===== src/rtl/control_sequencer.sv =====
// Hardwired Moore control unit for the single-bus 32-bit datapath.
// Optional single-step mode: define SINGLE_STEP_EN to add the step input.
module control_sequencer #(
  parameter int MEM_WAIT = 1
) (
  input  logic        clk,
  input  logic        clr,
  input  logic [31:0] ir,
  input  logic        con,
  input  logic        stop,
`ifdef SINGLE_STEP_EN
  input  logic        step,
`endif
  output logic [28:0] ctrl,
  output logic [4:0]  operation,
  output logic        run
);

  localparam logic [1:0] MW = 2'(MEM_WAIT);

  localparam logic [28:0] PCOUT  = 29'd1 << 28;
  localparam logic [28:0] PCIN   = 29'd1 << 27;
  localparam logic [28:0] INCPC  = 29'd1 << 26;
  localparam logic [28:0] MARIN  = 29'd1 << 25;
  localparam logic [28:0] MDRIN  = 29'd1 << 24;
  localparam logic [28:0] MDROUT = 29'd1 << 23;
  localparam logic [28:0] READ   = 29'd1 << 22;
  localparam logic [28:0] RAMWE  = 29'd1 << 21;
  localparam logic [28:0] IRIN   = 29'd1 << 20;
  localparam logic [28:0] YIN    = 29'd1 << 19;
  localparam logic [28:0] ZLIN   = 29'd1 << 18;
  localparam logic [28:0] ZHIN   = 29'd1 << 17;
  localparam logic [28:0] ZLOUT  = 29'd1 << 16;
  localparam logic [28:0] ZHOUT  = 29'd1 << 15;
  localparam logic [28:0] HIIN   = 29'd1 << 14;
  localparam logic [28:0] HIOUT  = 29'd1 << 13;
  localparam logic [28:0] LOIN   = 29'd1 << 12;
  localparam logic [28:0] LOOUT  = 29'd1 << 11;
  localparam logic [28:0] GRA    = 29'd1 << 10;
  localparam logic [28:0] GRB    = 29'd1 << 9;
  localparam logic [28:0] GRC    = 29'd1 << 8;
  localparam logic [28:0] RIN    = 29'd1 << 7;
  localparam logic [28:0] ROUT   = 29'd1 << 6;
  localparam logic [28:0] BAOUT  = 29'd1 << 5;
  localparam logic [28:0] COUT   = 29'd1 << 4;
  localparam logic [28:0] CONIN  = 29'd1 << 3;
  localparam logic [28:0] INPOUT = 29'd1 << 2;
  localparam logic [28:0] OUTPIN = 29'd1 << 1;

  typedef enum logic [3:0] {
    S_RESET, S_T0, S_T1, S_T2, S_T3, S_T4,
    S_T5, S_T6, S_T7, S_HALT, S_WAIT
  } state_t;

  state_t     state;
  state_t     fin;
  state_t     wait_next;
  logic [1:0] cnt;
  logic [4:0] opc;
  logic [4:0] imm_op;
  logic [28:0] stall;
  logic       hold;
  logic       last;
  logic       unused;

  logic c_alu, c_imm, c_neg, c_md, c_ld, c_ldi, c_st;
  logic c_br, c_jr, c_in, c_out, c_mfhi, c_mflo, c_halt;
  logic c_mem, c_one;

  assign opc    = ir[31:27];
  assign unused = ^ir[26:0];

  assign c_alu  = opc inside {[5'd3:5'd11]};
  assign c_imm  = opc inside {[5'd12:5'd14]};
  assign c_md   = opc inside {5'd15, 5'd16};
  assign c_neg  = opc inside {5'd17, 5'd18};
  assign c_ld   = opc == 5'd0;
  assign c_ldi  = opc == 5'd1;
  assign c_st   = opc == 5'd2;
  assign c_br   = opc == 5'd19;
  assign c_jr   = opc == 5'd20;
  assign c_in   = opc == 5'd22;
  assign c_out  = opc == 5'd23;
  assign c_mfhi = opc == 5'd24;
  assign c_mflo = opc == 5'd25;
  assign c_halt = opc == 5'd27;
  assign c_mem  = c_ld | c_ldi | c_st;
  assign c_one  = ~(c_alu | c_imm | c_md | c_neg |
                    c_mem | c_br | c_halt);

  assign imm_op = (opc == 5'd12) ? 5'd3 :
                  (opc == 5'd13) ? 5'd5 : 5'd6;

  // RAM reads hold Read/MDRin until the wait count is used up
  assign hold  = (state == S_T1 || (state == S_T6 && c_ld)) &&
                 (cnt != MW);
  assign stall = {28'd0, cnt != 2'd0};

  always_comb begin
    last = 1'b0;
    unique case (state)
      S_T3:    last = c_one;
      S_T4:    last = c_neg;
      S_T5:    last = c_alu | c_imm | c_ldi;
      S_T6:    last = c_md | c_br;
      S_T7:    last = 1'b1;
      default: last = 1'b0;
    endcase
  end

`ifdef SINGLE_STEP_EN
  logic step_q;
  logic rise;

  assign rise = step & ~step_q;
  assign fin  = stop ? S_HALT : S_WAIT;

  always_comb begin
    wait_next = S_WAIT;
    if (stop)
      wait_next = S_HALT;
    else if (rise)
      wait_next = S_T0;
  end

  always_ff @(posedge clk or negedge clr) begin
    if (!clr)
      step_q <= 1'b0;
    else
      step_q <= step;
  end
`else
  assign fin       = stop ? S_HALT : S_T0;
  assign wait_next = S_T0;
`endif

  always_ff @(posedge clk or negedge clr) begin
    if (!clr) begin
      state <= S_RESET;
      cnt   <= 2'd0;
    end else begin
      cnt <= hold ? cnt + 2'd1 : 2'd0;
      unique case (state)
        S_RESET: state <= S_T0;
        S_T0:    state <= S_T1;
        S_T1:    if (!hold) state <= S_T2;
        S_T2:    state <= S_T3;
        S_T3: begin
          if (c_halt)
            state <= S_HALT;
          else
            state <= last ? fin : S_T4;
        end
        S_T4:    state <= last ? fin : S_T5;
        S_T5:    state <= last ? fin : S_T6;
        S_T6:    if (!hold) state <= last ? fin : S_T7;
        S_T7:    state <= fin;
        S_HALT:  state <= S_HALT;
        S_WAIT:  state <= wait_next;
        default: state <= S_RESET;
      endcase
    end
  end

  assign run = !(state inside {S_RESET, S_HALT, S_WAIT});

  always_comb begin
    ctrl      = '0;
    operation = '0;
    unique case (state)
      S_T0: ctrl = PCOUT | MARIN | INCPC;
      S_T1: ctrl = READ | MDRIN | stall;
      S_T2: ctrl = MDROUT | IRIN;
      S_T3: begin
        unique case (1'b1)
          c_alu, c_imm: ctrl = GRB | ROUT | YIN;
          c_neg: begin
            ctrl      = GRB | ROUT | ZLIN;
            operation = opc;
          end
          c_md:   ctrl = GRA | ROUT | YIN;
          c_mem:  ctrl = GRB | BAOUT | YIN;
          c_br:   ctrl = GRA | ROUT | CONIN;
          c_jr:   ctrl = GRA | ROUT | PCIN;
          c_in:   ctrl = INPOUT | GRA | RIN;
          c_out:  ctrl = GRA | ROUT | OUTPIN;
          c_mfhi: ctrl = HIOUT | GRA | RIN;
          c_mflo: ctrl = LOOUT | GRA | RIN;
          default: ctrl = '0;
        endcase
      end
      S_T4: begin
        unique case (1'b1)
          c_alu: begin
            ctrl      = GRC | ROUT | ZLIN;
            operation = opc;
          end
          c_imm: begin
            ctrl      = COUT | ZLIN;
            operation = imm_op;
          end
          c_neg: ctrl = ZLOUT | GRA | RIN;
          c_md:  ctrl = GRB | ROUT | ZLIN | ZHIN;
          c_mem: begin
            ctrl      = COUT | ZLIN;
            operation = 5'd3;
          end
          c_br:  ctrl = PCOUT | YIN;
          default: ctrl = '0;
        endcase
      end
      S_T5: begin
        unique case (1'b1)
          c_alu, c_imm, c_ldi: ctrl = ZLOUT | GRA | RIN;
          c_md:       ctrl = ZLOUT | LOIN;
          c_ld, c_st: ctrl = ZLOUT | MARIN;
          c_br: begin
            ctrl      = COUT | ZLIN;
            operation = 5'd3;
          end
          default: ctrl = '0;
        endcase
      end
      S_T6: begin
        unique case (1'b1)
          c_md: ctrl = ZHOUT | HIIN;
          c_ld: ctrl = READ | MDRIN | stall;
          c_st: ctrl = GRA | ROUT | MDRIN;
          c_br: ctrl = con ? (ZLOUT | PCIN) : '0;
          default: ctrl = '0;
        endcase
      end
      S_T7: begin
        unique case (1'b1)
          c_ld: ctrl = MDROUT | GRA | RIN;
          c_st: ctrl = RAMWE;
          default: ctrl = '0;
        endcase
      end
      default: ctrl = '0;
    endcase
  end

endmodule

===== config.mk =====
export PLATFORM = asap7
export DESIGN_NAME = control_sequencer
export DESIGN_NICKNAME = d
export VERILOG_FILES = /design/src/rtl/control_sequencer.sv
export SDC_FILE = /design/constraint.sdc
export NUM_CORES = 1
export LEC_CHECK = 0
export ABC_CLOCK_PERIOD_IN_PS = 258
export BUFFER_PORTS_ARGS = -buffer_cell BUFx2_ASAP7_75t_R
export CORE_AREA = 3 3 10.2 8.7
export CORNER = BC
export CTS_CLUSTER_DIAMETER = 5
export CTS_CLUSTER_SIZE = 30
export DETAILED_ROUTE_END_ITERATION = 12
export DIE_AREA = 0 0 13.2 11.7
export HOLD_SLACK_MARGIN = 2.0
export MAX_ROUTING_LAYER = M5
export PLACE_DENSITY = 0.8
export SKIP_CTS_REPAIR_TIMING = 1
export SLEW_MARGIN = 20
export SYNTH_ARGS = -nofsm -noshare
export SYNTH_HDL_FRONTEND = slang
export SYNTH_SLANG_ARGS = --single-unit

===== constraint.sdc =====
# times in ps, capacitances in fF
create_clock -name clk -period 258 [get_ports clk]
set_input_delay 12.9 -clock clk [delete_from_list [all_inputs] [get_ports clk]]
set_output_delay 12.9 -clock clk [all_outputs]
set_load 1 [all_outputs]

==> metrics.log, run 1 <==
INFO  metric outcome = finished clean
INFO  metric crit_slowest_cell = DFFASRHQNx1_ASAP7_75t_R
INFO  metric critical_path_launch_point_type = register
INFO  metric finalClockSkew = approximately 1.1 ps
INFO  metric crit_type = register to output pin
INFO  metric synth_fa_ha_area_share = 0%
INFO  metric clock_sink_count = 6
INFO  metric synth-warning-count = 1
INFO  metric antenna_cells_inserted = 0
INFO  metric comb_power_share = 77.7%
INFO  metric initial_utilization = 46.9%
INFO  metric path_clk_slew = 9 ps
INFO  metric number_of_port_buffers = 43
INFO  metric post_synth_xor_area_fraction = 2.67%
INFO  metric detail_route.iter0.violations = 61
INFO  metric via_per_inst = 7.46
INFO  metric timing.final.max_slew_violations = 0
INFO  metric post-route-drc-count = 0
INFO  metric synthesized_cell_area = 18.0 µm²
INFO  metric r2r_slack = 41 ps
INFO  metric final.hold.worst_slack = 6.47 ps
INFO  metric grt_max_degree = 14
INFO  metric post_synth_inst_count = 163
INFO  metric layout_min_cycle_time = 241 ps
INFO  metric cts.htree.levels = 1
INFO  metric power_report.internal_total = approximately 0.00025 W
INFO  metric report.final.setup_viol = 0
INFO  metric core-area = 38.5 µm²
INFO  metric worst_ir_drop_vdd = about 4200 µV
INFO  metric maximum_net_fanout_on_the_critical_path = 9
INFO  metric tritoncts = built
INFO  metric timing.critical_path.max_delay_family = simple AND/OR/NAND/NOR gates
INFO  metric synth_largest_area_cell = DFFASRHQNx1_ASAP7_75t_R
INFO  metric critical_path_required = between 200 and 250 ps
INFO  metric rsz_0062_raised_after_global_routing = false
INFO  metric rows = 20
INFO  metric commonest_cells_post_synth = AND2x2_ASAP7_75t_R (18), AND3x1_ASAP7_75t_R (17), INVx1_ASAP7_75t_R (13)
INFO  metric cts_inserted_buffers = 3
INFO  metric timing_hold_violations_final = 0
INFO  metric dominant_combinational_cell_family_by_area_after_synthesis = simple AND/OR/NAND/NOR gates
INFO  metric p_switching = about 0.00021 W
INFO  metric area_grow_syn2layout = 21.1%
INFO  metric switching_fraction = between 40% and 50%
INFO  metric post-synth-top-count-cell = AND2x2_ASAP7_75t_R
INFO  metric floorplan.die.height = 11.7 µm
INFO  metric arrival = 229 ps
INFO  metric setup_tns = 0 ps
INFO  metric finalNetCount = 245
INFO  metric cp-end-kind = output pin
INFO  metric track_usage = 5.33%
INFO  metric dominantRegCellSynth = DFFASRHQNx1_ASAP7_75t_R
INFO  metric grt_remaining_overflow = 0
INFO  metric dp.cells = between 200 and 250
INFO  metric yosysUniqueCellTypes = 37
INFO  metric synth_area_leaders = DFFASRHQNx1_ASAP7_75t_R (13%), AND2x2_ASAP7_75t_R (8.7%), AND3x1_ASAP7_75t_R (8.2%)
INFO  metric dr.pass1.iters = 4
INFO  metric critical_path.cell_chain = AND2x4 -> AND3x1 -> OA211x2 -> OA21x2 -> OR3x1 -> BUFx2
INFO  metric drv.max_cap_violation_count = 0
INFO  metric final_min_period_over_clock_period = 93.6%
INFO  metric power.density_cell_area = about 21000 mW/mm²
INFO  metric tightest_slew = 57.4 ps
INFO  metric post_route_cells_drive_above_1_share = 51.2%
INFO  metric total_power = 0.000465 W
INFO  metric hold_path_class = input port to async pin
INFO  metric synth_seq_cells = 6
INFO  metric first_global_vias = between 1500 and 2000
INFO  metric postRouteWirelength = between 500 and 600 µm
INFO  metric maximum_achievable_frequency = 4.14 GHz
INFO  metric pwr-share-seq = 16.5%
INFO  metric synth_top_cell_area_share = 12.6%
INFO  metric fin_cells = around 250
INFO  metric headroom_to_the_max_slew_limit = 82.1%
INFO  metric synth-compound-area-share = 31.8%
INFO  metric drt-wirelength-per-cell = 2.25 µm
INFO  metric power_frac_clock = under 10%
INFO  metric routedLengthm2 = approximately 220 µm
INFO  metric syn-mean-instance-area = 0.111 µm²
INFO  metric post_synth_and_or_nand_nor_area_fraction = 40.8%
INFO  metric timing.critical_path.slowest_cell_delay = between 60 and 70 ps
INFO  metric die_width = 13.2 µm
INFO  metric worst_skew_pair_latency = between 20 and 30 ps
INFO  metric dr_wl_m3 = 219 µm
INFO  metric cts_max_path_buffers = 2
INFO  metric vias = between 1500 and 2000
INFO  metric drtAntennaViolNets = 0
INFO  metric worstPathBufferInverterCount = 1
INFO  metric cts_root_buf = BUFx2_ASAP7_75t_R
INFO  metric ys_seq_area_share = 12.6%
INFO  metric post-dp-hpwl = 455 µm
INFO  metric grt_pass1_wl = 833 µm
INFO  metric leakage = 14.5 nW
INFO  metric fp.dieArea = 154 µm²
INFO  metric routed_wire_length_on_m4 = 87 µm
INFO  metric synth_async_sr_flop_share = 100%
INFO  metric io_pins = 71
INFO  metric routabilityCongestion = 0.561
per-layer routing:
metal  vias up  share of wire (%)  GRT usage (%)
M2         947                 39           9.97
M5           0                5.8           1.26
M1         687                  -              -
M3         187                 39           7.03
M4          22                 16           1.64
M6           0                  0              -
M7           -                  0              -
final cells by class:
| type | count | area, µm² |
|---|---|---|
| clock buffer | 3 | 0.219 |
| fill | 236 | 16.7 |
| inverter | 15 | 0.714 |
| multi-input combinational | 128 | 13.6 |
| sequential | 6 | 2.27 |
| tap | 40 | 1.17 |
| tie | 6 | 0.262 |
| timing repair buffer | 49 | 3.63 |
flip-flops by register name, indices dropped and copies added, names as in the netlist:
register,cells
state,4
cnt,2
metrics by stage:
stage | cell area [µm²] | utilization [%] | setup WS (ps)
floorplan | 18.3 | - | 71.9
global placement | 21.5 | 55.8 | 46.7
detailed placement | 21.5 | 55.8 | 45.0
CTS | 21.7 | 56.4 | 17.3
global route | 21.8 | 56.7 | 7.78
finish | 21.8 | 56.7 | 16.6
kinds of logic after synthesis:
group | Yosys count
and+or+nand+nor | 79
AOI/OAI and AO/OA | 46
buffers and inverters | 28
DFF | 6
xor gates and xnor gates | 3
other | 1
final timing paths:
check | start | end | depth (start not counted)
max | state[3]$_DFFE_PN0P_ | ctrl[9] | 6
min | clr | state[3]$_DFFE_PN0P_ | 3
max reg2reg | state[0]$_DFFE_PN0P_ | state[3]$_DFFE_PN0P_ | 5
min reg2reg | cnt[0]$_DFF_PN0_ | cnt[1]$_DFF_PN0_ | 1
max in group asynchronous | clr | state[2]$_DFFE_PN0P_ | 3
min in group clk | stop | state[3]$_DFFE_PN0P_ | 3
layout by cell type (no fill, tap or decap), types with 3 or more instances in the layout:
cell / instances
AND2x2_ASAP7_75t_R: 18
AND3x1_ASAP7_75t_R: 17
AND4x1_ASAP7_75t_R: 6
AND5x1_ASAP7_75t_R: 3
AO21x1_ASAP7_75t_R: 12
AO32x1_ASAP7_75t_R: 5
BUFx2_ASAP7_75t_R: 48
BUFx3_ASAP7_75t_R: 4
DFFASRHQNx1_ASAP7_75t_R: 6
INVx1_ASAP7_75t_R: 13
NAND2x1_ASAP7_75t_R: 4
NOR2x1_ASAP7_75t_R: 7
OA211x2_ASAP7_75t_R: 5
OA21x2_ASAP7_75t_R: 9
OA31x2_ASAP7_75t_R: 4
OR2x2_ASAP7_75t_R: 6
OR3x1_ASAP7_75t_R: 7
OR4x1_ASAP7_75t_R: 7
TIEHIx1_ASAP7_75t_R: 6
tightest hold or removal path: cells and delay by family:
family                 cells  cell delay (ps)
buffers and inverters      3               40
power groups by stage:
| stage | logic (W) | registers, W | clock network [W] |
|---|---|---|---|
| finish | 0.000361 | 0.0000765 | 0.0000272 |
| global route | 0.000378 | 0.0000778 | 0.0000293 |
| CTS | 0.000362 | 0.0000763 | 0.0000272 |
| detailed placement | 0.000361 | 0.0000767 | 0 |
| global placement | 0.000358 | 0.0000764 | 0 |
| floorplan | 0.000314 | 0.0000621 | 0 |
No activity file was read; power rests on OpenSTA's default activity.
==> run 2: changes to the inputs <==
==> constraint.sdc (replaced) <==
# times in ps, capacitances in fF
create_clock -name clk -period 258 [get_ports clk]
set_input_delay 12.9 -clock clk [delete_from_list [all_inputs] [get_ports clk]]
set_output_delay 12.9 -clock clk [all_outputs]
set_load 5 [all_outputs]
==> run 2 against run 1 <==
Via count decreased by 1.5%. Final cell count grew 0.40%. Worst hold slack worse by 1.4 ps. Maximum frequency decreased by 1.6%. Utilization up 0.23 points. Flip-flop and latch count stayed put. Critical endpoint unchanged.
==> metrics.log, run 2 (synthesized netlist as in run 1, its figures left out) <==
INFO  metric most_frequent_cells_in_the_layout = BUFx2_ASAP7_75t_R (48), AND2x2_ASAP7_75t_R (18), AND3x1_ASAP7_75t_R (17)
INFO  metric critical_path.cell_chain = AND2x4 -> AND3x1 -> OA211x2 -> OA21x2 -> OR3x1 -> BUFx2
INFO  metric via_per_inst = 7.32
INFO  metric vias = 1816
INFO  metric layout_min_cycle_time = roughly 250 ps
INFO  metric largest-register = state
INFO  metric area_grow_syn2layout = 21.6%
INFO  metric detail_route.iter0.violations = 31
INFO  metric headroom_to_the_max_slew_limit = between 80% and 90%
INFO  metric critical_path_required = 245 ps
INFO  metric postRouteWirelength = ~550 µm
INFO  metric largest_register_ff_count = 4
INFO  metric routabilityCongestion = 0.562
INFO  metric post_route_cells_drive_above_1_share = 51.4%
INFO  metric timing.critical_path.slowest_cell_delay = 60 ps
INFO  metric timing_hold_violations_final = 0
INFO  metric maximum_net_fanout_on_the_critical_path = 9
INFO  metric cts_root_buf = BUFx2_ASAP7_75t_R
INFO  metric post-dp-hpwl = ~450 µm
INFO  metric report.final.setup_viol = 0
INFO  metric layout_top_registers = state x4, cnt x2
INFO  metric cts_max_path_buffers = 2
INFO  metric n_fill_cell = 245
INFO  metric path_clk_slew = 9 ps
INFO  metric total_power = 0.000520 W
INFO  metric first_global_vias = 1590
INFO  metric tightest_slew = 54.7 ps
INFO  metric dr.pass1.iters = 4
INFO  metric cts.htree.levels = 1
INFO  metric grt_max_degree = 14
INFO  metric post-route-drc-count = 0
INFO  metric crit_slowest_cell = DFFASRHQNx1_ASAP7_75t_R
INFO  metric r2r_cells = 5
INFO  metric finalNetCount = 246
INFO  metric arrival = roughly 230 ps
INFO  metric maximum_achievable_frequency = ~4.1 GHz
INFO  metric critical_path_launch_point_type = register
INFO  metric floorplan.die.height = about 12 µm
INFO  metric tritoncts = built
INFO  metric worst_skew_pair_latency = 27 ps
INFO  metric outcome = finished clean
INFO  metric r2r_slack = 43 ps
INFO  metric io_pins = 71
INFO  metric multiInputGateArea = roughly 14 µm²
INFO  metric drt-wirelength-per-cell = between 2 and 2.5 µm
INFO  metric leakage = 14.6 nW
INFO  metric initial_utilization = 46.9%
INFO  metric cts_inserted_buffers = 3
INFO  metric drv.max_cap_violation_count = 0
INFO  metric die_width = 13.2 µm
INFO  metric layout_commonest_cell = BUFx2_ASAP7_75t_R
INFO  metric core-area = 38.5 µm²
INFO  metric power.density_cell_area = around 24000 mW/mm²
INFO  metric clock_sink_count = 6
INFO  metric grt_remaining_overflow = 0
INFO  metric area.sequential = 2.27 µm²
INFO  metric fp.dieArea = 154 µm²
INFO  metric finalClockSkew = 1.04 ps
INFO  metric crit_type = register to output pin
INFO  metric drtAntennaViolNets = 0
INFO  metric worst_ir_drop_vdd = 4820 µV
INFO  metric number_of_port_buffers = 43
INFO  metric grt_pass1_wl = about 840 µm
INFO  metric setup_tns = 0 ps
INFO  metric hold_path_class = input port to async pin
INFO  metric timing.final.max_slew_violations = 0
INFO  metric rsz_0062_raised_after_global_routing = false
INFO  metric r2r_end = state[3]$_DFFE_PN0P_
INFO  metric rows = 20
INFO  metric final_min_period_over_clock_period = between 90% and 100%
INFO  metric cp-end-kind = output pin
INFO  metric timing.final.ws_setup = approximately 13 ps
INFO  metric ff_to_ff_start = state[0]$_DFFE_PN0P_
INFO  metric antenna_cells_inserted = 0
INFO  metric post_place_worst_slack = 44.4 ps
INFO  metric track_usage = 5.37%
[run 2: cell types whose count changed in the layout (fill, tap and decap cells not counted)]
cell and delta:
BUFx3_ASAP7_75t_R +1
[run 2: layer usage]
metal	wire length [µm]	share of wire [%]	track usage, %
M2	225	41	10.2
M4	77	14	1.61
M5	23	4.2	1.31
M6	0	0	-
M3	223	41	6.94
M7	0	0	-
[run 2: cell type report]
type / instances / area share, %
timing repair buffer: 50 / 17.0
tap: 40 / 5.32
clock buffer: 3 / 0.997
multi-input combinational: 128 / 61.9
tie: 6 / 1.20
sequential: 6 / 10.4
inverter: 15 / 3.26
[run 2: stage by stage]
| step | instances | utilization, % | cell area [µm²] | hold WS, ps |
|---|---|---|---|---|
| 2_1_floorplan | 168 | - | 18.3 | -4.00 |
| 3_3_place_gp | 243 | 56.0 | 21.6 | 16.0 |
| 3_5_place_dp | 243 | 56.0 | 21.6 | 16.3 |
| 4_1_cts | 246 | 56.6 | 21.8 | -19.1 |
| 5_1_grt | 248 | 57.0 | 21.9 | 4.50 |
| 6_report | 248 | 57.0 | 21.9 | 5.07 |
[run 2: worst max-delay path by stage]
| stage | startpoint | slack, ps | to |
|---|---|---|---|
| 3_5_place_dp | state[0]$_DFFE_PN0P_ | 44 | ctrl[9] |
| 2_1_floorplan | state[2]$_DFFE_PN0P_ | 63 | operation[0] |
| 5_1_grt | state[0]$_DFFE_PN0P_ | 6 | ctrl[9] |
| 3_3_place_gp | state[0]$_DFFE_PN0P_ | 45 | ctrl[9] |
| 6_report | state[0]$_DFFE_PN0P_ | 13 | ctrl[9] |
| 4_1_cts | state[0]$_DFFE_PN0P_ | 14 | ctrl[9] |
[run 2: critical path: cells and delay by family (launching register included)]
| kind | cells | cell delay [ps] |
|---|---|---|
| buffers and inverters | 1 | 19 |
| AOI/OAI and AO/OA | 2 | 52 |
| DFF | 1 | 60 |
| and+or+nand+nor | 3 | 73 |
[run 2: where the power goes]
group          switching, W  internal (W)  leakage, nW
Clock             0.0000126     0.0000154        0.130
Combinational      0.000229      0.000189         13.8
Sequential        0.0000229     0.0000518        0.659
Total              0.000264      0.000256         14.6
==> run 3: changes to the inputs <==
--- a/config.mk
+++ b/config.mk
@@ -7,15 +7,17 @@
 export LEC_CHECK = 0
 export ABC_CLOCK_PERIOD_IN_PS = 258
 export BUFFER_PORTS_ARGS = -buffer_cell BUFx2_ASAP7_75t_R
-export CORE_AREA = 3 3 10.2 8.7
+export CELL_PAD_IN_SITES_DETAIL_PLACEMENT = 2
+export CELL_PAD_IN_SITES_GLOBAL_PLACEMENT = 2
+export CORE_AREA = 3 3 11.3 11.5
 export CORNER = BC
 export CTS_CLUSTER_DIAMETER = 5
 export CTS_CLUSTER_SIZE = 30
 export DETAILED_ROUTE_END_ITERATION = 12
-export DIE_AREA = 0 0 13.2 11.7
+export DIE_AREA = 0 0 14.3 14.5
 export HOLD_SLACK_MARGIN = 2.0
 export MAX_ROUTING_LAYER = M5
-export PLACE_DENSITY = 0.8
+export PLACE_DENSITY_LB_ADDON = 0.1
 export SKIP_CTS_REPAIR_TIMING = 1
 export SLEW_MARGIN = 20
 export SYNTH_ARGS = -nofsm -noshare
==> run 3 against run 2 <==
Clock power is essentially flat. Critical endpoint unchanged. Global-route usage decreased by 0.42 points. Die area up 34%. First-iteration DRC count is 26% higher. Utilization shrank 23 points.
==> metrics.log, run 3 (synthesized netlist as in run 1, its figures left out) <==
INFO  metric outcome = finished clean
INFO  metric drv.max_cap_violation_count = 0
INFO  metric power.density_cell_area = 23200 mW/mm²
INFO  metric critical_path_launch_point_type = register
INFO  metric cp-end-kind = output pin
INFO  metric routedLengthm2 = just under 300 µm
INFO  metric most_frequent_cells_in_the_layout = BUFx2_ASAP7_75t_R (48), AND2x2_ASAP7_75t_R (18), AND3x1_ASAP7_75t_R (17)
INFO  metric layout_top_registers = state x4, cnt x2
INFO  metric grt_pass1_wl = around 1 mm
INFO  metric maximum_achievable_frequency = 4.07 GHz
INFO  metric cts.htree.levels = 1
INFO  metric worst_ir_drop_vdd = 2810 µV
INFO  metric area_grow_syn2layout = 24.8%
INFO  metric routabilityCongestion = 0.595
INFO  metric timing_hold_violations_final = 0
INFO  metric fp.dieArea = 207 µm²
INFO  metric final_min_period_over_clock_period = roughly 95%
INFO  metric layout_commonest_cell = BUFx2_ASAP7_75t_R
INFO  metric timing.critical_path.slowest_cell_delay = 60 ps
INFO  metric drtAntennaViolNets = 0
INFO  metric worst_skew_pair_latency = around 27 ps
INFO  metric setup_tns = 0 ps
INFO  metric post-dp-hpwl = 562 µm
INFO  metric track_usage = a little under 5%
INFO  metric grt_max_degree = 14
INFO  metric dr_wl_m3 = between 300 and 400 µm
INFO  metric initial_utilization = around 27%
INFO  metric crit_slowest_cell = DFFASRHQNx1_ASAP7_75t_R
INFO  metric number_of_port_buffers = 43
INFO  metric headroom_to_the_max_slew_limit = 83.2%
INFO  metric finalClockSkew = about 1.3 ps
INFO  metric via_per_inst = 6.54
INFO  metric cts_root_buf = BUFx2_ASAP7_75t_R
INFO  metric cts_max_path_buffers = 2
INFO  metric grt_remaining_overflow = 0
INFO  metric path_clk_slew = 10 ps
INFO  metric detail_route.iter0.violations = 39
INFO  metric antenna_cells_inserted = 0
INFO  metric die_width = 14.3 µm
INFO  metric largest_register_ff_count = 4
INFO  metric critical_path_required = 245 ps
INFO  metric arrival = between 200 and 250 ps
INFO  metric crit_type = register to output pin
INFO  metric crit_path_start = state[3]$_DFFE_PN0P_
INFO  metric hold_path_class = input port to async pin
INFO  metric vias = 1754
INFO  metric tightest_slew = 53.8 ps
INFO  metric clock_sink_count = 6
INFO  metric io_pins = 71
INFO  metric floorplan.die.height = 14.5 µm
INFO  metric timing.final.max_slew_violations = 0
INFO  metric dr.pass1.iters = 3
INFO  metric layout_min_cycle_time = 246 ps
INFO  metric leakage = ~15 nW
INFO  metric post_route_cells_drive_above_1_share = 51.4%
INFO  metric largest-register = state
INFO  metric rows = 30
INFO  metric post-route-drc-count = 0
INFO  metric maximum_net_fanout_on_the_critical_path = 9
INFO  metric routed_wire_length_on_m4 = ~58 µm
INFO  metric finalNetCount = 246
INFO  metric critical_path.cell_chain = AND2x4 -> AND3x1 -> OA211x2 -> OA21x2 -> OR3x1 -> BUFx2
INFO  metric drt-wirelength-per-cell = 2.52 µm
INFO  metric cts_inserted_buffers = 3
INFO  metric report.final.setup_viol = 0
INFO  metric postRouteWirelength = 675 µm
INFO  metric rsz_0062_raised_after_global_routing = false
INFO  metric tritoncts = built
INFO  metric first_global_vias = 1816
INFO  metric total_power = 0.000522 W
INFO  metric ff_to_ff_start = state[1]$_DFFE_PN0P_
INFO  metric core-area = 66.9 µm²
[run 3: cell counts in the layout (fill, tap and decap cells not counted)]
No cell type changed its count.
[run 3: power breakdown]
group          switching, W  leakage [nW]  internal [W]  total (W)
clock             0.0000129         0.130     0.0000154  0.0000283
combinational      0.000230          13.8      0.000189   0.000419
sequential        0.0000225         0.659     0.0000517  0.0000743
total              0.000266          14.6      0.000256   0.000522
[run 3: cell type report]
type                    instances  area (µm²)
clock buffers                   3       0.219
flip-flops and latches          6        2.27
multi-input cells             128        13.6
fillers                       450        44.4
repair buffers                 50        3.72
inverters                      15       0.714
well taps                      60        1.75
tie cells                       6       0.262
[run 3: final timing paths]
check                           cells past startpoint                    to  slack [ps]
worst min register to register                      1      cnt[1]$_DFF_PN0_          46
worst max-delay path                                6               ctrl[9]          12
worst max register to register                      6  state[3]$_DFFE_PN0P_          53
min in group clk                                    3  state[3]$_DFFE_PN0P_          24
max in group asynchronous                           3  state[1]$_DFFE_PN0P_         242
worst min-delay path                                3      cnt[1]$_DFF_PN0_           4
[run 3: per-layer routing]
metal,part of all wire (%),vias up,track usage [%]
M1,-,689,-
M2,43,976,8.79
M3,45,68,7.10
M4,8.6,21,1.72
M5,2.7,0,0.808
M6,0,0,-
M7,0,-,-
[run 3: stage by stage]
stage	area [µm²]	hold WS [ps]	util, %	instances	setup slack [ps]
after detailed placement	22.1	17.5	33.1	263	40.1
after floorplan	18.3	-4.00	-	168	62.6
after global placement	22.1	16.6	33.1	263	42.5
after CTS	22.4	-19.6	33.4	266	10.7
after global routing	22.5	2.75	33.6	268	0.849
final	22.5	3.72	33.6	268	12.2
[run 3: worst max-delay path: cells and delay by family (launching register included)]
family / cells / cell delay [ps]
AND/OR/NAND/NOR: 3 / 72
flip-flops: 1 / 60
buffers and inverters: 1 / 19
AO/OA/AOI/OAI: 2 / 52
